The PDK used here is IHP SG13G2 with a modified .lib file: the timing, capacitance and power values were changed, while the .lef, .gds and wire RC files are unchanged. All results below are for the modified .lib, and differ from what the original PDK gives.

$ cat src/rtl/alu_md_pkg.sv
// Shared op codes, FSM state encoding and decode helpers for the
// execute-stage ALU with its iterative multiply/divide engine.
package alu_md_pkg;

  localparam logic [4:0] OP_AND    = 5'b00000;
  localparam logic [4:0] OP_OR     = 5'b00001;
  localparam logic [4:0] OP_ADD    = 5'b00010;
  localparam logic [4:0] OP_XOR    = 5'b00011;
  localparam logic [4:0] OP_SLL    = 5'b00100;
  localparam logic [4:0] OP_SRL    = 5'b00101;
  localparam logic [4:0] OP_SUB    = 5'b00110;
  localparam logic [4:0] OP_SRA    = 5'b00111;
  localparam logic [4:0] OP_SLT    = 5'b01010;
  localparam logic [4:0] OP_SLTU   = 5'b01011;
  localparam logic [4:0] OP_MUL    = 5'b10000;
  localparam logic [4:0] OP_MULH   = 5'b10001;
  localparam logic [4:0] OP_MULHSU = 5'b10010;
  localparam logic [4:0] OP_MULHU  = 5'b10011;
  localparam logic [4:0] OP_DIV    = 5'b10100;
  localparam logic [4:0] OP_DIVU   = 5'b10101;
  localparam logic [4:0] OP_REM    = 5'b10110;
  localparam logic [4:0] OP_REMU   = 5'b10111;

  typedef enum logic [1:0] {ST_IDLE, ST_BUSY, ST_DONE} md_state_t;

  // Width-independent selector for the divide special-case result.
  typedef enum logic [1:0] {SP_ONES, SP_DIVIDEND, SP_MIN, SP_ZERO} md_special_t;

  function automatic logic is_md_op(input logic [4:0] ctrl);
    return ctrl[4];
  endfunction

  // Divide by zero: quotient all ones, remainder = dividend.
  // Signed overflow: quotient = MIN, remainder = 0.
  function automatic md_special_t md_special(input logic div_zero, input logic is_rem);
    if (div_zero) return is_rem ? SP_DIVIDEND : SP_ONES;
    return is_rem ? SP_ZERO : SP_MIN;
  endfunction

endpackage

$ cat src/rtl/alu_md_unit_md_iter_core.sv
// One-bit-per-cycle shift-add multiplier / restoring divider on unsigned
// magnitudes; step results are exposed so the final step can be captured directly.
module md_iter_core #(
  parameter int unsigned XLEN = 32
) (
  input  logic            sys_clk,
  input  logic            sys_arstn,
  input  logic            start,
  input  logic            run,
  input  logic            div_mode_in,
  input  logic [XLEN-1:0] mag_a,
  input  logic [XLEN-1:0] mag_b,
  output logic            done,
  output logic [XLEN-1:0] step_hi,
  output logic [XLEN-1:0] step_lo
);

  localparam int unsigned CW = $clog2(XLEN);

  logic [XLEN-1:0] hi_q, lo_q, b_q;
  logic [CW-1:0]   cnt_q;
  logic            div_mode_q;

  logic [XLEN:0]   mul_sum, div_trial, div_diff;

  always_comb begin
    mul_sum   = {1'b0, hi_q} + (lo_q[0] ? {1'b0, b_q} : '0);
    div_trial = {hi_q, lo_q[XLEN-1]};
    div_diff  = div_trial - {1'b0, b_q};
    if (div_mode_q) begin
      step_hi = div_diff[XLEN] ? div_trial[XLEN-1:0] : div_diff[XLEN-1:0];
      step_lo = {lo_q[XLEN-2:0], ~div_diff[XLEN]};
    end else begin
      step_hi = mul_sum[XLEN:1];
      step_lo = {mul_sum[0], lo_q[XLEN-1:1]};
    end
  end

  assign done = run & (cnt_q == '0);

  always_ff @(posedge sys_clk or negedge sys_arstn) begin
    if (!sys_arstn) begin
      hi_q       <= '0;
      lo_q       <= '0;
      b_q        <= '0;
      cnt_q      <= '0;
      div_mode_q <= 1'b0;
    end else if (start) begin
      hi_q       <= '0;
      lo_q       <= mag_a;
      b_q        <= mag_b;
      cnt_q      <= CW'(XLEN - 1);
      div_mode_q <= div_mode_in;
    end else if (run) begin
      hi_q <= step_hi;
      lo_q <= step_lo;
      if (cnt_q != '0) cnt_q <= cnt_q - 1'b1;
    end
  end

endmodule

$ cat src/rtl/alu_md_unit.sv
// Execute-stage ALU: combinational integer ops plus an iterative RV32M/RV64M
// multiply/divide sequenced by a three-state FSM that stalls through hold.
module alu_md_unit
  import alu_md_pkg::*;
#(
  parameter int unsigned XLEN = 32
) (
  input  logic            sys_clk,
  input  logic            sys_arstn,
  input  logic            flush,
  input  logic            op_valid,
  input  logic [4:0]      alu_ctrl,
  input  logic [XLEN-1:0] data_in_0,
  input  logic [XLEN-1:0] data_in_1,
  output logic [XLEN-1:0] result,
  output logic [1:0]      flag_result,
  output logic            result_valid,
  output logic            hold
);

  localparam int unsigned SHW = $clog2(XLEN);
  localparam logic [XLEN-1:0] MIN_VAL = {1'b1, {(XLEN-1){1'b0}}};

  md_state_t       state, state_nxt;
  logic [XLEN-1:0] alu_val, res_q, mag_a, mag_b, fixed_val, special_val;
  logic [XLEN-1:0] core_hi, core_lo;
  logic [SHW-1:0]  shamt;
  logic            accept, fast, div_zero, div_ovf, core_done;
  logic            op_div, op_rem, op_mulhi, a_sgn, b_sgn, a_neg, b_neg;
  logic            neg_q, div_q, rem_q, mulhi_q;

  assign shamt = data_in_1[SHW-1:0];

  always_comb begin
    alu_val = data_in_0 + data_in_1;
    case (alu_ctrl)
      OP_AND:  alu_val = data_in_0 & data_in_1;
      OP_OR:   alu_val = data_in_0 | data_in_1;
      OP_XOR:  alu_val = data_in_0 ^ data_in_1;
      OP_SLL:  alu_val = data_in_0 << shamt;
      OP_SRL:  alu_val = data_in_0 >> shamt;
      OP_SUB:  alu_val = data_in_0 - data_in_1;
      OP_SRA:  alu_val = $signed(data_in_0) >>> shamt;
      OP_SLT:  alu_val = {{(XLEN-1){1'b0}}, $signed(data_in_0) < $signed(data_in_1)};
      OP_SLTU: alu_val = {{(XLEN-1){1'b0}}, data_in_0 < data_in_1};
      default: alu_val = data_in_0 + data_in_1;
    endcase
  end

  // Decode and magnitude conversion for the op being accepted.
  always_comb begin
    op_rem   = (alu_ctrl == OP_REM) | (alu_ctrl == OP_REMU);
    op_div   = (alu_ctrl == OP_DIV) | (alu_ctrl == OP_DIVU) | op_rem;
    op_mulhi = (alu_ctrl == OP_MULH) | (alu_ctrl == OP_MULHSU) | (alu_ctrl == OP_MULHU);
    b_sgn    = (alu_ctrl == OP_MULH) | (alu_ctrl == OP_DIV) | (alu_ctrl == OP_REM);
    a_sgn    = b_sgn | (alu_ctrl == OP_MULHSU);
    a_neg    = a_sgn & data_in_0[XLEN-1];
    b_neg    = b_sgn & data_in_1[XLEN-1];
    mag_a    = a_neg ? -data_in_0 : data_in_0;
    mag_b    = b_neg ? -data_in_1 : data_in_1;
    div_zero = op_div & (data_in_1 == '0);
    div_ovf  = op_div & a_sgn & (data_in_0 == MIN_VAL) & (data_in_1 == '1);
    fast     = div_zero | div_ovf;
    accept   = (state == ST_IDLE) & op_valid & is_md_op(alu_ctrl) & ~flush;
    case (md_special(div_zero, op_rem))
      SP_ONES:     special_val = '1;
      SP_DIVIDEND: special_val = data_in_0;
      SP_MIN:      special_val = MIN_VAL;
      default:     special_val = '0;
    endcase
  end

  md_iter_core #(.XLEN(XLEN)) u_core (
    .sys_clk     (sys_clk),
    .sys_arstn   (sys_arstn),
    .start       (accept & ~fast),
    .run         ((state == ST_BUSY) & ~flush),
    .div_mode_in (op_div),
    .mag_a       (mag_a),
    .mag_b       (mag_b),
    .done        (core_done),
    .step_hi     (core_hi),
    .step_lo     (core_lo)
  );

  // Sign fix-up works on the final step output so DONE follows the last BUSY cycle directly.
  always_comb begin
    logic [2*XLEN-1:0] prod;
    prod = neg_q ? -{core_hi, core_lo} : {core_hi, core_lo};
    if (div_q)        fixed_val = neg_q ? -(rem_q ? core_hi : core_lo) : (rem_q ? core_hi : core_lo);
    else if (mulhi_q) fixed_val = prod[2*XLEN-1:XLEN];
    else              fixed_val = prod[XLEN-1:0];
  end

  always_ff @(posedge sys_clk or negedge sys_arstn) begin
    if (!sys_arstn) begin
      res_q   <= '0;
      neg_q   <= 1'b0;
      div_q   <= 1'b0;
      rem_q   <= 1'b0;
      mulhi_q <= 1'b0;
    end else if (accept) begin
      neg_q   <= op_rem ? a_neg : (a_neg ^ b_neg);
      div_q   <= op_div;
      rem_q   <= op_rem;
      mulhi_q <= op_mulhi;
      if (fast) res_q <= special_val;
    end else if (core_done) begin
      res_q <= fixed_val;
    end
  end

  always_ff @(posedge sys_clk or negedge sys_arstn) begin
    if (!sys_arstn) state <= ST_IDLE;
    else            state <= state_nxt;
  end

  always_comb begin
    state_nxt = state;
    if (flush) begin
      state_nxt = ST_IDLE;
    end else begin
      case (state)
        ST_IDLE: if (accept) state_nxt = fast ? ST_DONE : ST_BUSY;
        ST_BUSY: if (core_done) state_nxt = ST_DONE;
        ST_DONE: state_nxt = ST_IDLE;
        default: state_nxt = ST_IDLE;
      endcase
    end
  end

  always_comb begin
    hold         = ~flush & (((state == ST_IDLE) & op_valid & alu_ctrl[4]) | (state == ST_BUSY));
    result_valid = (state == ST_DONE) | (op_valid & ~alu_ctrl[4]);
    result       = (state == ST_DONE) ? res_q : alu_val;
    flag_result  = {result == '0, result[XLEN-1]};
  end

endmodule

$ cat config.mk
export PLATFORM = ihp-sg13g2
export DESIGN_NAME = alu_md_unit
export DESIGN_NICKNAME = d
export VERILOG_FILES = /design/src/rtl/alu_md_pkg.sv /design/src/rtl/alu_md_unit_md_iter_core.sv /design/src/rtl/alu_md_unit.sv
export SDC_FILE = /design/constraint.sdc
export NUM_CORES = 1
export LEC_CHECK = 0
export ABC_AREA = 1
export BUFFER_PORTS_ARGS = -buffer_cell sg13g2_buf_2
export CORE_MARGIN = 18
export CORE_UTILIZATION = 55
export CTS_CLUSTER_SIZE = 4
export DETAILED_ROUTE_END_ITERATION = 12
export LIB_FILES = /design/modified/sg13g2_stdcell_typ_1p20V_25C.lib
export PLACE_DENSITY = 0.74
export SLEW_MARGIN = 0
export SYNTH_ARGS = -nofsm -noshare
export SYNTH_HDL_FRONTEND = slang
export SYNTH_HIERARCHICAL = 1
export SYNTH_SLANG_ARGS = --single-unit
$ cat constraint.sdc
create_clock -name sys_clk -period 5.05 [get_ports sys_clk]
set_clock_uncertainty 0.2 [all_clocks]
set_input_delay 1.01 -clock sys_clk [delete_from_list [all_inputs] [get_ports sys_clk]]
set_output_delay 1.01 -clock sys_clk [all_outputs]
set_load 0.02 [all_outputs]
$ cat ihp-sg13g2_excerpts/config.mk
# From ihp-sg13g2/config.mk (excerpt)
# The design's config.mk overrides what is set with ?=.
export DONT_USE_CELLS += \
sg13g2_lgcp_1 \
sg13g2_sighold \
sg13g2_slgcp_1 \
sg13g2_dfrbp_2
export IO_PLACER_V ?= Metal2
export IO_PLACER_H ?= Metal3
export CORE_MARGIN ?= 17.5
export PLACE_DENSITY ?= 0.65
export MIN_ROUTING_LAYER    ?= Metal2
export MAX_ROUTING_LAYER    ?= Metal5
$ cat ihp-sg13g2_excerpts/tech.lef
# From ihp-sg13g2/lef/sg13g2_tech.lef (excerpt)
LAYER Metal1
  TYPE ROUTING ;
  DIRECTION HORIZONTAL ;
  PITCH 0.42 ;
  WIDTH 0.16 ;
END Metal1
LAYER Metal2
  TYPE ROUTING ;
  DIRECTION VERTICAL ;
  PITCH 0.48 ;
  WIDTH 0.20 ;
END Metal2
LAYER Metal3
  TYPE ROUTING ;
  DIRECTION HORIZONTAL ;
  PITCH 0.42 ;
  WIDTH 0.20 ;
END Metal3
LAYER Metal4
  TYPE ROUTING ;
  DIRECTION VERTICAL ;
  PITCH 0.48 ;
  WIDTH 0.20 ;
END Metal4
LAYER Metal5
  TYPE ROUTING ;
  DIRECTION HORIZONTAL ;
  PITCH 0.42 ;
  WIDTH 0.20 ;
END Metal5
# From ihp-sg13g2/lef/sg13g2_stdcell.lef (excerpt)
SITE CoreSite
  CLASS CORE ;
  SIZE 0.48 BY 3.78 ;
END CoreSite
$ cat ihp-sg13g2_excerpts/setRC.tcl
# From ihp-sg13g2/setRC.tcl (excerpt)
# kohm/um and pF/um, for estimates until the routed wires are extracted.
set_layer_rc -layer Metal2 -resistance 2.53519E-03 -capacitance 1.69121E-04
set_layer_rc -layer Metal3 -resistance 1.54329E-03 -capacitance 1.82832E-04
set_layer_rc -layer Metal4 -resistance 6.31424E-04 -capacitance 1.66454E-04
set_layer_rc -layer Metal5 -resistance 6.84051E-04 -capacitance 8.57431E-05
set_wire_rc -signal -resistance 2.07259E-03 -capacitance 1.73072E-04
set_wire_rc -clock -resistance 2.48603E-03 -capacitance 1.44812E-04
$ cat ihp-sg13g2_excerpts/modified/cells.lib
/* modified .lib (not the original values) */
/* Excerpt of the modified library that the flow read. It holds, for a selection of cell families,
   the type with the most total area after synthesis of run 1. Some cells of the worst setup path
   after synthesis of run 1 are included. Some of that path's arcs have their delay table, with only
   the index points near the path's slews and loads. Further tables are examples, with their first
   few index points only. Other cells, attributes and tables are omitted. */
/* /design/modified/sg13g2_stdcell_typ_1p20V_25C.lib (modified) */
library (sg13g2_stdcell_typ_1p20V_25C) {
  delay_model : table_lookup;
  capacitive_load_unit (1,pf);
  leakage_power_unit : "1pW";
  time_unit : "1ns";
  voltage_unit : "1V";
  nom_voltage : 1.2;
  power_lut_template (POWER_7x7ds1) {
    variable_1 : input_transition_time;
    variable_2 : total_output_net_capacitance;
  }
  lu_table_template (TIMING_DELAY_7x7ds1) {
    variable_1 : input_net_transition;
    variable_2 : total_output_net_capacitance;
  }
  power_lut_template (passive_POWER_7x1ds1) {
    variable_1 : input_transition_time;
  }
  cell (sg13g2_a21o_1) {
    area : 12.7008;
    cell_leakage_power : 147.215;
    pin (X) {
      direction : "output";
      function : "((A1*A2)+B1)";
      max_capacitance : 0.3;
      timing () {
        related_pin : "A1";
        timing_sense : positive_unate;
        timing_type : combinational;
        cell_rise (TIMING_DELAY_7x7ds1) {
          index_1 ("0.0186, 0.0966, 0.174");
          index_2 ("0.001, 0.0234");
          values ( \
            "0.0662303, 0.124197", \
            "0.0956473, 0.153716", \
            "0.116495, 0.175485" \
          );
        }
      }
    }
    pin (A1) {
      direction : "input";
      capacitance : 0.00266323;
    }
    pin (A2) {
      direction : "input";
      capacitance : 0.00275119;
    }
    pin (B1) {
      direction : "input";
      capacitance : 0.002579;
    }
  }
  cell (sg13g2_and2_1) {
    area : 9.072;
    cell_leakage_power : 93.5748;
    pin (X) {
      direction : "output";
      function : "(A*B)";
      max_capacitance : 0.3;
      timing () {
        related_pin : "A";
        timing_sense : positive_unate;
        timing_type : combinational;
        cell_rise (TIMING_DELAY_7x7ds1) {
          index_1 ("0.0186, 0.0966, 0.174");
          index_2 ("0.001, 0.0234");
          values ( \
            "0.0576788, 0.117521", \
            "0.0856839, 0.146373", \
            "0.104062, 0.16547" \
          );
        }
      }
    }
    pin (A) {
      direction : "input";
      capacitance : 0.00244086;
    }
    pin (B) {
      direction : "input";
      capacitance : 0.00243468;
    }
  }
  cell (sg13g2_buf_1) {
    area : 7.2576;
    cell_leakage_power : 66.1902;
    pin (X) {
      direction : "output";
      function : "A";
      max_capacitance : 0.3;
    }
    pin (A) {
      direction : "input";
      capacitance : 0.00203705;
    }
  }
  cell (sg13g2_buf_8) {
    area : 23.5872;
    pin (X) {
      direction : "output";
      function : "A";
      max_capacitance : 2.4;
      timing () {
        related_pin : "A";
        timing_sense : positive_unate;
        timing_type : combinational;
        cell_rise (TIMING_DELAY_7x7ds1) {
          index_1 ("0.0186, 0.0966");
          index_2 ("0.001, 0.1872");
          values ( \
            "0.0307287, 0.0707911", \
            "0.0515232, 0.0922323" \
          );
        }
      }
    }
    pin (A) {
      direction : "input";
      capacitance : 0.0077092;
    }
  }
  cell (sg13g2_dfrbpq_1) {
    area : 48.9888;
    cell_leakage_power : 490.095;
    pin (Q) {
      direction : "output";
      function : "IQ";
      max_capacitance : 0.3;
      timing () {
        related_pin : "CLK";
        timing_sense : non_unate;
        timing_type : rising_edge;
        cell_rise (TIMING_DELAY_7x7ds1) {
          index_1 ("0.0186, 0.0966");
          index_2 ("0.001, 0.0234");
          values ( \
            "0.0797191, 0.112994", \
            "0.0988803, 0.132448" \
          );
        }
      }
    }
    pin (CLK) {
      direction : "input";
      capacitance : 0.00357289;
      internal_power () {
        rise_power (passive_POWER_7x1ds1) {
          index_1 ("0.0186, 0.0966, 0.174");
          values ( \
            "0.0174539, 0.0168436, 0.0168853" \
          );
        }
      }
    }
    pin (D) {
      direction : "input";
      capacitance : 0.00183131;
    }
    pin (RESET_B) {
      direction : "input";
      capacitance : 0.00656179;
    }
    ff (IQ,IQN) {
      clear : "RESET_B'";
      clocked_on : "CLK";
      next_state : "D";
    }
  }
  cell (sg13g2_inv_1) {
    area : 5.4432;
    cell_leakage_power : 46.6224;
    pin (Y) {
      direction : "output";
      function : "!(A)";
      max_capacitance : 0.3;
      timing () {
        related_pin : "A";
        timing_sense : negative_unate;
        timing_type : combinational;
        cell_rise (TIMING_DELAY_7x7ds1) {
          index_1 ("0.0186, 0.0966, 0.174");
          index_2 ("0.001, 0.0234");
          values ( \
            "0.0115162, 0.0475423", \
            "0.0223067, 0.0713322", \
            "0.0276972, 0.0901768" \
          );
        }
      }
    }
    pin (A) {
      direction : "input";
      capacitance : 0.00389973;
    }
  }
  cell (sg13g2_mux2_1) {
    area : 18.144;
    cell_leakage_power : 169.974;
    pin (X) {
      direction : "output";
      function : "(!S*A0)+(S*A1)";
      max_capacitance : 0.3;
      timing () {
        related_pin : "A0";
        timing_sense : positive_unate;
        timing_type : combinational;
        cell_fall (TIMING_DELAY_7x7ds1) {
          index_1 ("0.0186, 0.0966");
          index_2 ("0.001, 0.0234");
          values ( \
            "0.0563675, 0.0995373", \
            "0.0746941, 0.118496" \
          );
        }
      }
    }
    pin (A0) {
      direction : "input";
      capacitance : 0.00367033;
    }
    pin (A1) {
      direction : "input";
      capacitance : 0.00380769;
    }
    pin (S) {
      direction : "input";
      capacitance : 0.00666641;
    }
  }
  cell (sg13g2_nand2_1) {
    area : 7.2576;
    cell_leakage_power : 69.8712;
    pin (Y) {
      direction : "output";
      function : "!(A*B)";
      max_capacitance : 0.3;
      timing () {
        related_pin : "A";
        timing_sense : negative_unate;
        timing_type : combinational;
        cell_fall (TIMING_DELAY_7x7ds1) {
          index_1 ("0.0186, 0.0966");
          index_2 ("0.001, 0.0234");
          values ( \
            "0.0162806, 0.0670367", \
            "0.0285828, 0.0894235" \
          );
        }
      }
      internal_power () {
        related_pin : "B";
        rise_power (POWER_7x7ds1) {
          index_1 ("0.0186, 0.0966, 0.174");
          index_2 ("0.001, 0.0234");
          values ( \
            "0.0030115, 0.00323927", \
            "0.00277598, 0.00302911", \
            "0.00295559, 0.00293391" \
          );
        }
      }
    }
    pin (A) {
      direction : "input";
      capacitance : 0.00375171;
    }
    pin (B) {
      direction : "input";
      capacitance : 0.00387156;
    }
  }
  cell (sg13g2_nor2_1) {
    area : 7.2576;
    cell_leakage_power : 53.9003;
    pin (Y) {
      direction : "output";
      function : "!(A+B)";
      max_capacitance : 0.3;
      timing () {
        related_pin : "B";
        timing_sense : negative_unate;
        timing_type : combinational;
        cell_rise (TIMING_DELAY_7x7ds1) {
          index_1 ("0.0186, 0.0966");
          index_2 ("0.001, 0.0234, 0.039");
          values ( \
            "0.0333171, 0.157811, 0.242498", \
            "0.0548192, 0.190997, 0.275778" \
          );
        }
      }
    }
    pin (A) {
      direction : "input";
      capacitance : 0.00325353;
    }
    pin (B) {
      direction : "input";
      capacitance : 0.00312339;
    }
  }
  cell (sg13g2_o21ai_1) {
    area : 9.072;
    cell_leakage_power : 82.316;
    pin (Y) {
      direction : "output";
      function : "!((A1+A2)*B1)";
      max_capacitance : 0.3;
      timing () {
        related_pin : "A2";
        timing_sense : negative_unate;
        timing_type : combinational;
        cell_rise (TIMING_DELAY_7x7ds1) {
          index_1 ("0.0186, 0.0966, 0.174");
          index_2 ("0.001, 0.0234, 0.039");
          values ( \
            "0.0327509, 0.121164, 0.181292", \
            "0.0492225, 0.141116, 0.201441", \
            "0.0607835, 0.160605, 0.221176" \
          );
        }
      }
      internal_power () {
        related_pin : "B1";
        rise_power (POWER_7x7ds1) {
          index_1 ("0.0186, 0.0966");
          index_2 ("0.001, 0.0234, 0.039");
          values ( \
            "0.00277909, 0.00362184, 0.00360933", \
            "0.00252741, 0.00323452, 0.00329847" \
          );
        }
      }
    }
    pin (A1) {
      direction : "input";
      capacitance : 0.00330412;
    }
    pin (A2) {
      direction : "input";
      capacitance : 0.00327379;
    }
    pin (B1) {
      direction : "input";
      capacitance : 0.00314544;
    }
  }
  cell (sg13g2_or2_1) {
    area : 9.072;
    cell_leakage_power : 125.236;
    pin (X) {
      direction : "output";
      function : "(A+B)";
      max_capacitance : 0.3;
      timing () {
        related_pin : "A";
        timing_sense : positive_unate;
        timing_type : combinational;
        cell_rise (TIMING_DELAY_7x7ds1) {
          index_1 ("0.0186, 0.0966, 0.174");
          index_2 ("0.001, 0.0234, 0.039");
          values ( \
            "0.0512937, 0.11133, 0.150854", \
            "0.0851127, 0.145625, 0.185198", \
            "0.106922, 0.168226, 0.207761" \
          );
        }
      }
    }
    pin (A) {
      direction : "input";
      capacitance : 0.00286375;
    }
    pin (B) {
      direction : "input";
      capacitance : 0.00266466;
    }
  }
  cell (sg13g2_xnor2_1) {
    area : 14.5152;
    cell_leakage_power : 109.07;
    pin (Y) {
      direction : "output";
      function : "!(A^B)";
      max_capacitance : 0.3;
      timing () {
        related_pin : "A";
        timing_sense : non_unate;
        timing_type : combinational;
        cell_rise (TIMING_DELAY_7x7ds1) {
          index_1 ("0.0186, 0.0966, 0.174");
          index_2 ("0.001, 0.0234");
          values ( \
            "0.0473246, 0.162181", \
            "0.0712859, 0.190167", \
            "0.0861711, 0.214339" \
          );
        }
      }
    }
    pin (A) {
      direction : "input";
      capacitance : 0.00635262;
    }
    pin (B) {
      direction : "input";
      capacitance : 0.00574979;
    }
  }
}
(results with the modified .lib)
* After elaboration in Yosys (flattened, before gate mapping)
Cells that the tools add are included.
Storage, ports and cells: register bits 140, latch bits 0, bits in writable memories 0, memory bits (read-only) 0, input bits 73, output and inout port bits 36, word-level logic and storage cells 130, memories 0
Cells by class: add/sub/neg operators 9, multiply operators 0, div/mod/pow operators 0, magnitude comparators 2, eq/ne operators 24, shifts and indexed selects 3, mux-type cells 35, bitwise logic cells 33, reductions and logical operators 13
Operators by type and width (count):
- 2-to-1 mux 32 bit | 18
- one-hot mux 32 bit (9 select lines) | 1
- negator 32 bit | 3
- one-hot mux 32 bit (3 select lines) | 1
- == test 32 bit (second input constant) | 2
- zero test 32 bit | 2
- < comparator 32 bit | 2
- 2-to-1 mux 64 bit | 1
- negator 64 bit | 1
- == test 5 bit (second input constant) | 7
- adder 32 x 33 -> 33 bit | 1
- subtractor 33 x 32 -> 33 bit | 1
- adder 32 bit | 1
- AND 32 bit | 1
- OR 32 bit | 1
- << shifter 32 x 5 -> 32 bit | 1
- right shift 32 x 5 -> 32 bit | 1
- >>> shifter 32 x 5 -> 32 bit | 1
- subtractor 32 bit | 1
- XOR 32 bit | 1
- == test 5 x 3 -> 1 bit (second input constant) | 4
- 2-to-1 mux 5 bit | 3
- AND 1 bit | 14
- 2-to-1 mux 2 bit | 6
- 18 further kinds | 44

* Depth between registers and ports, before layout
Gate-level depths: netlist of run 1.
depth in word-level cells 12, depth in mapped cells 97

* Cells and area by module
Netlist of run 1, hierarchy kept.
Modules (own cells, without submodules):
- alu_md_unit | instances 1, cells an instance 3234, area each 29445.9 sq um
- md_iter_core | instances 1, cells an instance 1352, area each 14781.9 sq um

* Worst setup path before layout of run 1
No wires, ideal clock.
path kind input to output, start point in data_in_1[0], end point out flag_result[1], arrival time 2.391 ns, required time 3.840 ns, setup slack 1.449 ns, stages 30, path buffers 6, cells stage by stage buf_8 buf_1 buf_2 buf_1 buf_1 buf_1 o21ai_1 mux2_1 o21ai_1 nand2_1 nand3_1 nand4_1 nand2b_1 inv_1 nand4_1 nand2_1 nand3_1 inv_1 nand3_1 inv_1 nand3_1 inv_1 nand4_1 nor2_1 nand3_1 inv_1 nand3_1 nor2_1 nand3_1 inv_1
Between the ends: longest elaborated chain between the ends 4
Ends and longest elaborated chain:
- start, declared | line alu_md_unit.sv:14 | input logic [XLEN-1:0] data_in_1,
- adder 32 bit, or another cell as far along | line alu_md_unit.sv:46 | default: alu_val = data_in_0 + data_in_1;
- one-hot mux 32 bit (9 select lines) (*) | line alu_md_unit.sv:36 | case (alu_ctrl)
- 2-to-1 mux 32 bit (*) | line alu_md_unit.sv:135 | result = (state == ST_DONE) ? res_q : alu_val;
- zero test 32 bit (*) | line alu_md_unit.sv:136 | flag_result = {result == '0, result[XLEN-1]};
- end, declared | line alu_md_unit.sv:16 | output logic [1:0] flag_result,
Every way passes the cells marked *; elsewhere a longest branch is shown, timed or not.

* Worst setup path in the final report of run 1
start point in alu_ctrl[1], end point out flag_result[1]
Between the ends: longest elaborated chain between the ends 4
Ends and longest elaborated chain:
- start, declared | line alu_md_unit.sv:12 | input logic [4:0] alu_ctrl,
- == test 5 x 4 -> 1 bit, or another cell as far along | line alu_md_unit.sv:36
- one-hot mux 32 bit (9 select lines) (*) | line alu_md_unit.sv:36
- 2-to-1 mux 32 bit (*) | line alu_md_unit.sv:135
- zero test 32 bit (*) | line alu_md_unit.sv:136
Marks and branches as above.

* Cells and area after synthesis of run 1, for the excerpt's cell types
Cells by type:
- nand2_1 | count 1588, area of all instances 11525.1 sq um
- dfrbpq_1 | count 140, area of all instances 6858.4 sq um
- o21ai_1 | count 597, area of all instances 5416.0 sq um
- inv_1 | count 766, area of all instances 4169.5 sq um
- buf_1 | count 200, area of all instances 1451.5 sq um
- a21o_1 | count 114, area of all instances 1447.9 sq um
- xnor2_1 | count 88, area of all instances 1277.3 sq um
- buf_8 | count 37, area of all instances 872.7 sq um
- mux2_1 | count 9, area of all instances 163.3 sq um
- or2_1 | count 11, area of all instances 99.8 sq um
- nor2_1 | count 7, area of all instances 50.8 sq um
- and2_1 | count 4, area of all instances 36.3 sq um
- other types (21) | count 1025, area of all instances 10859.2 sq um
- all cells | count 4586, area of all instances 44227.8 sq um

* Slew, load and delay along the worst setup path after synthesis of run 1
No wires, ideal clock.
Launch: path kind input to output, arrival at the input port 1.0100 ns
Arc by arc:
- buf_8 | timing arc A->X, transitions rise->rise, input slew 0.0000 ns, fanout 6, output load 0.0349 pF, cell delay 0.0330 ns
- buf_1 | timing arc A->X, transitions rise->rise, input slew 0.0165 ns, fanout 10, output load 0.0341 pF, cell delay 0.0793 ns
- buf_2 | timing arc A->X, transitions rise->rise, input slew 0.0807 ns, fanout 10, output load 0.0355 pF, cell delay 0.0766 ns
- buf_1 | timing arc A->X, transitions rise->rise, input slew 0.0457 ns, fanout 10, output load 0.0326 pF, cell delay 0.0841 ns
- buf_1 | timing arc A->X, transitions rise->rise, input slew 0.0775 ns, fanout 10, output load 0.0332 pF, cell delay 0.0927 ns
- buf_1 | timing arc A->X, transitions rise->rise, input slew 0.0790 ns, fanout 10, output load 0.0326 pF, cell delay 0.0920 ns
- o21ai_1 | timing arc A1->Y, transitions rise->fall, input slew 0.0776 ns, fanout 2, output load 0.0067 pF, cell delay 0.0518 ns
- mux2_1 | timing arc A0->X, transitions fall->fall, input slew 0.0358 ns, fanout 2, output load 0.0068 pF, cell delay 0.0716 ns
- o21ai_1 | timing arc A2->Y, transitions fall->rise, input slew 0.0268 ns, fanout 2, output load 0.0076 pF, cell delay 0.0607 ns
- nand2_1 | timing arc A->Y, transitions rise->fall, input slew 0.0634 ns, fanout 2, output load 0.0076 pF, cell delay 0.0399 ns
- nand3_1 | timing arc B->Y, transitions fall->rise, input slew 0.0333 ns, fanout 1, output load 0.0040 pF, cell delay 0.0236 ns
- nand4_1 | timing arc B->Y, transitions rise->fall, input slew 0.0242 ns, fanout 1, output load 0.0029 pF, cell delay 0.0475 ns
- [... 6 more ...]
- nand3_1 | timing arc B->Y, transitions rise->fall, input slew 0.0153 ns, fanout 1, output load 0.0038 pF, cell delay 0.0374 ns
- inv_1 | timing arc A->Y, transitions fall->rise, input slew 0.0320 ns, fanout 1, output load 0.0040 pF, cell delay 0.0186 ns
- nand3_1 | timing arc B->Y, transitions rise->fall, input slew 0.0153 ns, fanout 1, output load 0.0038 pF, cell delay 0.0374 ns
- inv_1 | timing arc A->Y, transitions fall->rise, input slew 0.0309 ns, fanout 1, output load 0.0038 pF, cell delay 0.0179 ns
- nand4_1 | timing arc A->Y, transitions rise->fall, input slew 0.0146 ns, fanout 1, output load 0.0030 pF, cell delay 0.0389 ns
- nor2_1 | timing arc B->Y, transitions fall->rise, input slew 0.0394 ns, fanout 1, output load 0.0040 pF, cell delay 0.0563 ns
- nand3_1 | timing arc C->Y, transitions rise->fall, input slew 0.0523 ns, fanout 1, output load 0.0038 pF, cell delay 0.0463 ns
- inv_1 | timing arc A->Y, transitions fall->rise, input slew 0.0331 ns, fanout 1, output load 0.0040 pF, cell delay 0.0187 ns
- nand3_1 | timing arc C->Y, transitions rise->fall, input slew 0.0154 ns, fanout 1, output load 0.0030 pF, cell delay 0.0370 ns
- nor2_1 | timing arc B->Y, transitions fall->rise, input slew 0.0276 ns, fanout 1, output load 0.0038 pF, cell delay 0.0515 ns
- nand3_1 | timing arc A->Y, transitions rise->fall, input slew 0.0484 ns, fanout 1, output load 0.0038 pF, cell delay 0.0386 ns
- inv_1 | timing arc A->Y, transitions fall->rise, input slew 0.0331 ns, fanout 1, output load 0.0200 pF, cell delay 0.0461 ns
End of the path: arrival time 2.3907 ns, required time 3.8400 ns, setup slack 1.4493 ns

(results with the modified .lib)
==> summary.txt, run 1 <==
Finish
  • Most frequent cells in the layout: nand2_1, inv_1, nand3_1
  • Commonest non-fill, non-tap cell in the layout: nand2_1
  • Register Area: 6860 µm²
  • Area Overhead vs Synth: 8.29%
  • Multi-input gate area: 28600 µm²
  • Post-Layout Cell Count: 4895
  • Nets: 4958
  • Fill count: 4668
  • Cell area after layout: 47900 µm²
  • Share of cells above drive strength 1: 6.09%
  • # diodes: 0

Die
  • Die width: 320 µm
  • # IOs: 109
  • N_taps: 0
  • Core area: 79200 µm²
  • Die height: 320 µm
  • # rows: 74
  • DIE AREA: 102000 µm²
  • Starting Density: 55.8%

Critical path
  • WS Path Type: input port to primary output
  • Arrival @ worst endpoint: 3.06 ns
  • Type of origin of the critical path: input port
  • Crit-path max cell delay: 0.14 ns
  • Setup crit end kind: primary output
  • CP max FO: 8
  • Worst EP required: 3.84 ns
  • CP max-delay cell: buf_1
  • Worst path most repeated cell: inv_1

Synth
  • XOR/XNOR Fraction of Synth Area: 3.05%
  • Yosys top cell area share: 26.1%
  • Largest area contributor in the netlist: nand2_1
  • Syn_nets: 4659
  • Synth Register Bits: 140
  • Largest family of logic cells by synthesized area: simple AND/OR/NAND/NOR gates
  • Post-Syn Area: 44200 µm²
  • Synth top area cells: nand2_1, dfrbpq_1, nand3_1
  • Register area share after synthesis: 15.5%
  • Cells after Synth: 4586
  • Synth Warn #: 4
  • Syn Area/Cell: 9.64 µm²
  • Count of cell types in the netlist: 33
  • Simple-Gate Fraction of Synth Area: 45.4%
  • Mux cell area share after synthesis: 0.369%
  • Compound-Gate Fraction of Synth Area: 15.7%
  • Top FF cell, synth: dfrbpq_1

Clock network
  • Worst-Skew Late Latency: 0.15 ns
  • Clock sink total: 140
  • TritonCTS Buffers: 49
  • # Post-CTS Setup Buffers: 0
  • Clock-pin slew on the worst setup and hold paths: 0.01 ns
  • CTS tree: done
  • Htree depth: 5
  • Root Buffer: buf_16
  • Max Buffers Root-to-Sink: 3

Power and ir drop
  • Power share of the clock group: 22.3%
  • Switch Pwr: 3.12 mW
  • Internal power: 6.15 mW
  • VDD IR max: 5.49 mV
  • Power per cell area: 194 nW/µm²
  • Combinational Power Share: 45.5%
  • Part of the power in registers: 32.2%
  • Sw Ratio: 33.7%
  • Lkg Pwr: 1310 nW

Global route
  • First-pass GRT wire length: 193000 µm
  • Vias in the first global route: 28100
  • Largest net degree at the start of global routing: 17
  • Initial antenna violation count: 0
  • Total track usage: 16.0%
  • Grt ovf: 0

Placement
  • Setup WS pre-CTS: 0.832 ns
  • Cells after DPL: 4697
  • Placement Cell Area: 43400 µm²
  • Placer Congestion: 0.648
  • Port bufs: 108
  • HPWL Detailed: 103000 µm

STA
  • Fmax: 234 MHz
  • Post-route setup slack: 0.778 ns
  • Worst slew pin tran: 0.380 ns
  • Max-fanout violation count: 1
  • RSZ-0062 raised after global routing: false
  • Final hold viol count: 0
  • Final setup viols: 0
  • Fin. max-slew vios: 0
  • Final period utilization: 84.6%
  • Setup TNS: 0 ns
  • Minimum clock period: 4.27 ns
  • Slew margin rel.: 84.9%

Detailed routing
  • DR pass1 iterations: 5
  • Total number of vias: 31300
  • Routed length per instance: 26.1 µm
  • Initial DRC count: 3372
  • Post-DRT Antenna Nets: 0
  • Via/cell ratio: 6.40
  • Drt total wl: 128000 µm
  • DRC: 0

Worst hold path
  • Worst Hold Class: flop to flop

Outcome
  • Status: finished, violations left
  • Failing checks: max-fanout violations

Job
  • Max_cap viols: 0
[logic make-up (layout without fill, tap and decap cells)]
kind of cell / Yosys count / after routing
flip-flops: 140 / 140
buffers and inverters: 1130 / 1439
AND/OR/NAND/NOR: 2495 / 2495
AO/OA/AOI/OAI: 719 / 719
multiplexers: 9 / 9
XOR/XNOR: 93 / 93
[per-stage QoR]
step | hold slack (ns) | util [%] | total power [mW]
CTS | 0.00166 | 60.5 | 9.13
global placement | -0.0526 | 54.7 | 6.71
global route | 0.0251 | 60.5 | 9.70
detailed placement | -0.0501 | 54.7 | 6.77
floorplan | -0.0621 | - | 6.14
finish | 0.0148 | 60.5 | 9.27
[sequential cells by signal, summed over array words and instances (netlist names)]
register,flops
div_q,1
u_core/hi_q,32
state,2
u_core/lo_q,32
rem_q,1
mulhi_q,1
neg_q,1
u_core/div_mode_q,1
u_core/cnt_q,5
res_q,32
u_core/b_q,32
[critical path: cells and delay by family]
kind          cells  cell delay, ns
buf+inv          16            0.76
simple gates     22            1.27
[power groups by stage]
stage	combinational, mW	clock, mW	sequential (mW)
6_report	4.22	2.07	2.98
3_3_place_gp	3.72	0	2.99
5_1_grt	4.58	2.12	3.00
3_5_place_dp	3.77	0	3.00
4_1_cts	4.11	2.06	2.96
2_1_floorplan	3.21	0	2.93
[metal layers]
metal	vias up	routed length (µm)	track usage, %
Metal1	15000	-	-
Metal2	13900	55400	39.8
Metal3	2320	51200	22.7
Metal4	102	20100	3.37
Metal5	-	915	0.130
[layout make-up]
type | count | share of cell area, %
Multi-Input combinational cell | 3316 | 59.6
Sequential cell | 140 | 14.3
Timing Repair Buffer | 536 | 11.1
Inverter | 842 | 10.1
Clock buffer | 49 | 4.64
Clock inverter | 12 | 0.136
[repair_timing]
item                      in CTS  in global routing
resized for setup              0                  0
hold buffers                 137                  0
hold endpoints to repair     133                  0
[Yosys cell counts, drive strengths merged, types with 3 or more instances]
cell / number
a21o: 114
a21oi: 5
a221oi: 3
and2: 4
buf: 288
dfrbpq: 140
inv: 842
mux2: 9
nand2: 1650
nand2b: 105
nand3: 619
nand3b: 27
nand4: 64
nor2: 8
nor3: 4
o21ai: 597
or2: 11
xnor2: 88
xor2: 5
[path summary, 6_finish.rpt]
| check | end | start | slack (ns) | cells past startpoint |
|---|---|---|---|---|
| worst max-delay path | flag_result[1] | alu_ctrl[1] | 0.78 | 38 |
| worst min-delay path | mulhi_q | mulhi_q | 0.01 | 2 |
| max in group asynchronous | res_q[3] | sys_arstn | 3.24 | 5 |
| worst min register to register | mulhi_q | mulhi_q | 0.01 | 2 |
| min in group asynchronous | u_core/b_q[9] | sys_arstn | 0.79 | 1 |
| worst max register to register | res_q[28] | u_core/b_q[1] | 0.84 | 87 |
Note: power is estimated with default switching activity, not from simulation.
==> run 2, diff against run 1 <==
--- a/config.mk
+++ b/config.mk
@@ -5,14 +5,14 @@
 export SDC_FILE = /design/constraint.sdc
 export NUM_CORES = 1
 export LEC_CHECK = 0
-export ABC_AREA = 1
+export ABC_AREA = 0
 export BUFFER_PORTS_ARGS = -buffer_cell sg13g2_buf_2
 export CORE_MARGIN = 18
 export CORE_UTILIZATION = 55
 export CTS_CLUSTER_SIZE = 4
 export DETAILED_ROUTE_END_ITERATION = 12
 export LIB_FILES = /design/modified/sg13g2_stdcell_typ_1p20V_25C.lib
-export PLACE_DENSITY = 0.74
+export PLACE_DENSITY = 0.73
 export SLEW_MARGIN = 0
 export SYNTH_ARGS = -nofsm -noshare
 export SYNTH_HDL_FRONTEND = slang
==> constraint.sdc (replaced) <==
create_clock -name sys_clk -period 4.45 [get_ports sys_clk]
set_clock_uncertainty 0.2 [all_clocks]
set_input_delay 0.89 -clock sys_clk [delete_from_list [all_inputs] [get_ports sys_clk]]
set_output_delay 0.89 -clock sys_clk [all_outputs]
set_load 0.02 [all_outputs]
(results with the modified .lib)
==> summary.txt, run 2 <==
Detailed routing
  • DR WL Metal4: 23000 µm (was 20100 µm)
  • DR pass1 iterations: 7 (was 5)
  • Via/cell ratio: 7.50 (was 6.40)
  • Post-DRT Antenna Nets: 0 (unchanged)
  • Drt total wl: 147000 µm (was 128000 µm)
  • Initial DRC count: 3568 (was 3372)
  • Wl on Metal2: 63100 µm (was 55400 µm)
  • DRC: 0 (unchanged)
  • Metal3 routed WL: 60200 µm (was 51200 µm)
  • Routed length per instance: 33.4 µm (was 26.1 µm)
  • Total number of vias: 33100 (was 31300)

Global route
  • Vias in the first global route: 30700 (was 28100)
  • Total track usage: 16.6% (was 16.0%)
  • Metal3 Use GR: 24.3% (was 22.7%)
  • GRT Metal2 Usage: 39.6% (was 39.8%)
  • Layer carrying the most global-route usage: Metal2 (unchanged)
  • Grt ovf: 0 (unchanged)
  • Initial antenna violation count: 0 (unchanged)
  • First-pass GRT wire length: 220000 µm (was 193000 µm)
  • Grt Metal4 use: 4.45% (was 3.37%)
  • Largest net degree at the start of global routing: 17 (unchanged)

STA
  • Fmax: 234 MHz
  • Slew margin rel.: 77.8% (was 84.9%)
  • Minimum clock period: 4.28 ns
  • Max-fanout violation count: 1 (unchanged)
  • Fin. max-slew vios: 0 (unchanged)
  • Final worst hold slack: 0.00190 ns (was 0.0148 ns)
  • Final hold viol count: 0 (unchanged)
  • Worst slew pin tran: 0.557 ns (was 0.380 ns)
  • Final setup viols: 0 (unchanged)
  • RSZ-0062 raised after global routing: false (unchanged)
  • Setup TNS: 0 ns (unchanged)
  • Final period utilization: 96.1%

Critical path
  • Arrival @ worst endpoint: 3.19 ns (was 3.06 ns)
  • WS Path Type: input port to primary output (unchanged)
  • Type of origin of the critical path: input port (unchanged)
  • Worst EP required: 3.36 ns (was 3.84 ns)
  • CP max FO: 8 (unchanged)
  • Setup crit end kind: primary output (unchanged)

Synth
  • Synth Warn #: 4 (unchanged)
  • Register area share after synthesis: 13.9% (was 15.5%)
  • Syn Area/Cell: 11.5 µm² (was 9.64 µm²)
  • Count leader, synth: o21ai_1 (was nand2_1)
  • Yosys top cell area share: 13.9% (was 26.1%)
  • Largest area contributor in the netlist: dfrbpq_1 (was nand2_1)
  • Cells after Synth: 4283 (was 4586)
  • Commonest cells in the netlist: o21ai_1, buf_1, nand2_1, a21oi_1, nor2_1 (was nand2_1, inv_1, nand3_1, o21ai_1, buf_1)
  • Post-Syn Area: 49400 µm² (was 44200 µm²)
  • Syn_nets: 4356 (was 4659)
  • Top FF cell, synth: dfrbpq_1 (unchanged)
  • Count of cell types in the netlist: 40 (was 33)
  • Synth Register Bits: 140 (unchanged)
  • Synth top area cells: dfrbpq_1, o21ai_1, mux2_1 (was nand2_1, dfrbpq_1, nand3_1)

Finish
  • Area Overhead vs Synth: 5.63% (was 8.29%)
  • Most frequent cells in the layout: buf_1, o21ai_1, nand2_1 (was nand2_1, inv_1, nand3_1)
  • Fill count: 5210 (was 4668)
  • Nets: 4476 (was 4958)
  • # diodes: 0 (unchanged)
  • Share of cells above drive strength 1: 4.96% (was 6.09%)
  • Commonest non-fill, non-tap cell in the layout: buf_1 (was nand2_1)

Die
  • N_taps: 0 (unchanged)
  • # rows: 79 (was 74)
  • Core area: 89300 µm² (was 79200 µm²)
  • Die width: 336 µm (was 320 µm)
  • Starting Density: 55.3% (was 55.8%)
  • Die height: 336 µm (was 320 µm)
  • DIE AREA: 113000 µm² (was 102000 µm²)
  • # IOs: 109 (unchanged)

Clock network
  • Root Buffer: buf_16 (unchanged)
  • Max Buffers Root-to-Sink: 3 (unchanged)
  • Worst-Skew Late Latency: 0.15 ns (about the same)
  • Clock-pin slew on the worst setup and hold paths: 0.01 ns (about the same)
  • TritonCTS Buffers: 49 (unchanged)
  • CTS tree: done (unchanged)
  • Htree depth: 5 (unchanged)
  • Clock sink total: 140 (unchanged)
  • # Post-CTS Setup Buffers: 0 (unchanged)

Power and ir drop
  • VDD IR max: 4.71 mV (was 5.49 mV)
  • Lkg Pwr: 1500 nW (was 1310 nW)
  • Power per cell area: 224 nW/µm² (was 194 nW/µm²)

Job
  • Max_cap viols: 0 (unchanged)

Outcome
  • Status: finished, violations left (unchanged)
  • Failing checks: max-fanout violations (unchanged)

Placement
  • Port bufs: 108 (unchanged)
  • HPWL Detailed: 121000 µm (was 103000 µm)
  • Placer Congestion: 0.698 (was 0.648)

Worst hold path
  • Worst Hold Class: flop to flop (unchanged)
-- run 2: cell count changes after synthesis, sizes merged, moves of 87 or more --
cell	before	now
xnor2	88	175
mux2	9	197
buf	288	564
nand3	619	127
nor2b	0	148
a221oi	3	128
a21oi	5	391
inv	842	131
o21ai	597	452
nor2	8	363
and2	4	101
nand2	1650	424
nor3	4	158
-- run 2: worst paths after layout --
path | end | cells past startpoint | slack [ns] | from
hold / removal | res_q[4] | 1 | 0.002 | res_q[4]
min in group asynchronous | u_core/lo_q[7] | 1 | 0.66 | sys_arstn
hold reg to reg | res_q[4] | 1 | 0.002 | res_q[4]
setup / recovery | flag_result[1] | 18 | 0.17 | data_in_1[1]
setup reg to reg | res_q[25] | 27 | 0.54 | u_core/b_q[8]
max in group asynchronous | u_core/cnt_q[3] | 6 | 2.72 | sys_arstn
-- run 2: layout make-up --
| class | count | area (µm²) | area share, % |
|---|---|---|---|
| multi-input combinational | 3448 | 37200 | 71.2 |
| sequential | 140 | 6860 | 13.1 |
| timing repair buffer | 633 | 5160 | 9.89 |
| clock buffer | 49 | 2220 | 4.26 |
| inverter | 131 | 713 | 1.37 |
| clock inverter | 12 | 65.3 | 0.125 |
-- run 2: metrics by stage --
stage	utilization [%]	cell area [µm²]	power, mW	setup slack [ns]	instances
finish	58.4	52200	11.7	0.174	4413
global route	58.4	52200	12.2	0.0327	4413
CTS	58.4	52200	11.6	0.192	4413
detailed placement	55.2	49300	9.07	0.198	4313
global placement	55.2	49300	9.01	0.210	4313
floorplan	-	49400	8.12	0.596	4283
-- run 2: logic make-up (layout without fill, tap and decap cells) --
family / after synthesis / in the layout / synth area share, %
AND/OR/NAND/NOR: 1799 / 1799 / 32.6
AO/OA/AOI/OAI: 1145 / 1145 / 23.5
buffers and inverters: 695 / 825 / 10.9
multiplexers: 257 / 257 / 11.9
XOR/XNOR: 247 / 247 / 7.26
flip-flops: 140 / 140 / 13.9
-- run 2: power breakdown --
part	total, mW	internal (mW)	switching (mW)
Combinational	5.58	2.57	3.01
Sequential	3.77	3.49	0.288
Clock	2.34	1.75	0.586
Total	11.7	7.81	3.89
-- run 2: repair_timing --
action,4_1_cts,5_1_grt
resized for setup,0,0
endpoints found under the hold margin,39,0
hold buffers,39,0
-- run 2: layer usage --
metal   vias up  part of all wire, %
Metal1    15300                    -
Metal2    15200                   43
Metal3     2391                   41
Metal4      183                   16
Metal5        -                 0.75
-- run 2: worst max-delay path, cell delays in order --
cell	delay (ns)
buf_2	0.05
buf_1	0.11
buf_1	0.15
buf_1	0.12
or2_1	0.13
nor2_1	0.08
o21ai_1	0.06
a21oi_1	0.11
a221oi_1	0.24
and4_1	0.16
o21ai_1	0.04
a221oi_1	0.12
and4_1	0.18
nand4_1	0.17
or4_1	0.23
or4_1	0.18
nor4_2	0.08
buf_2	0.07
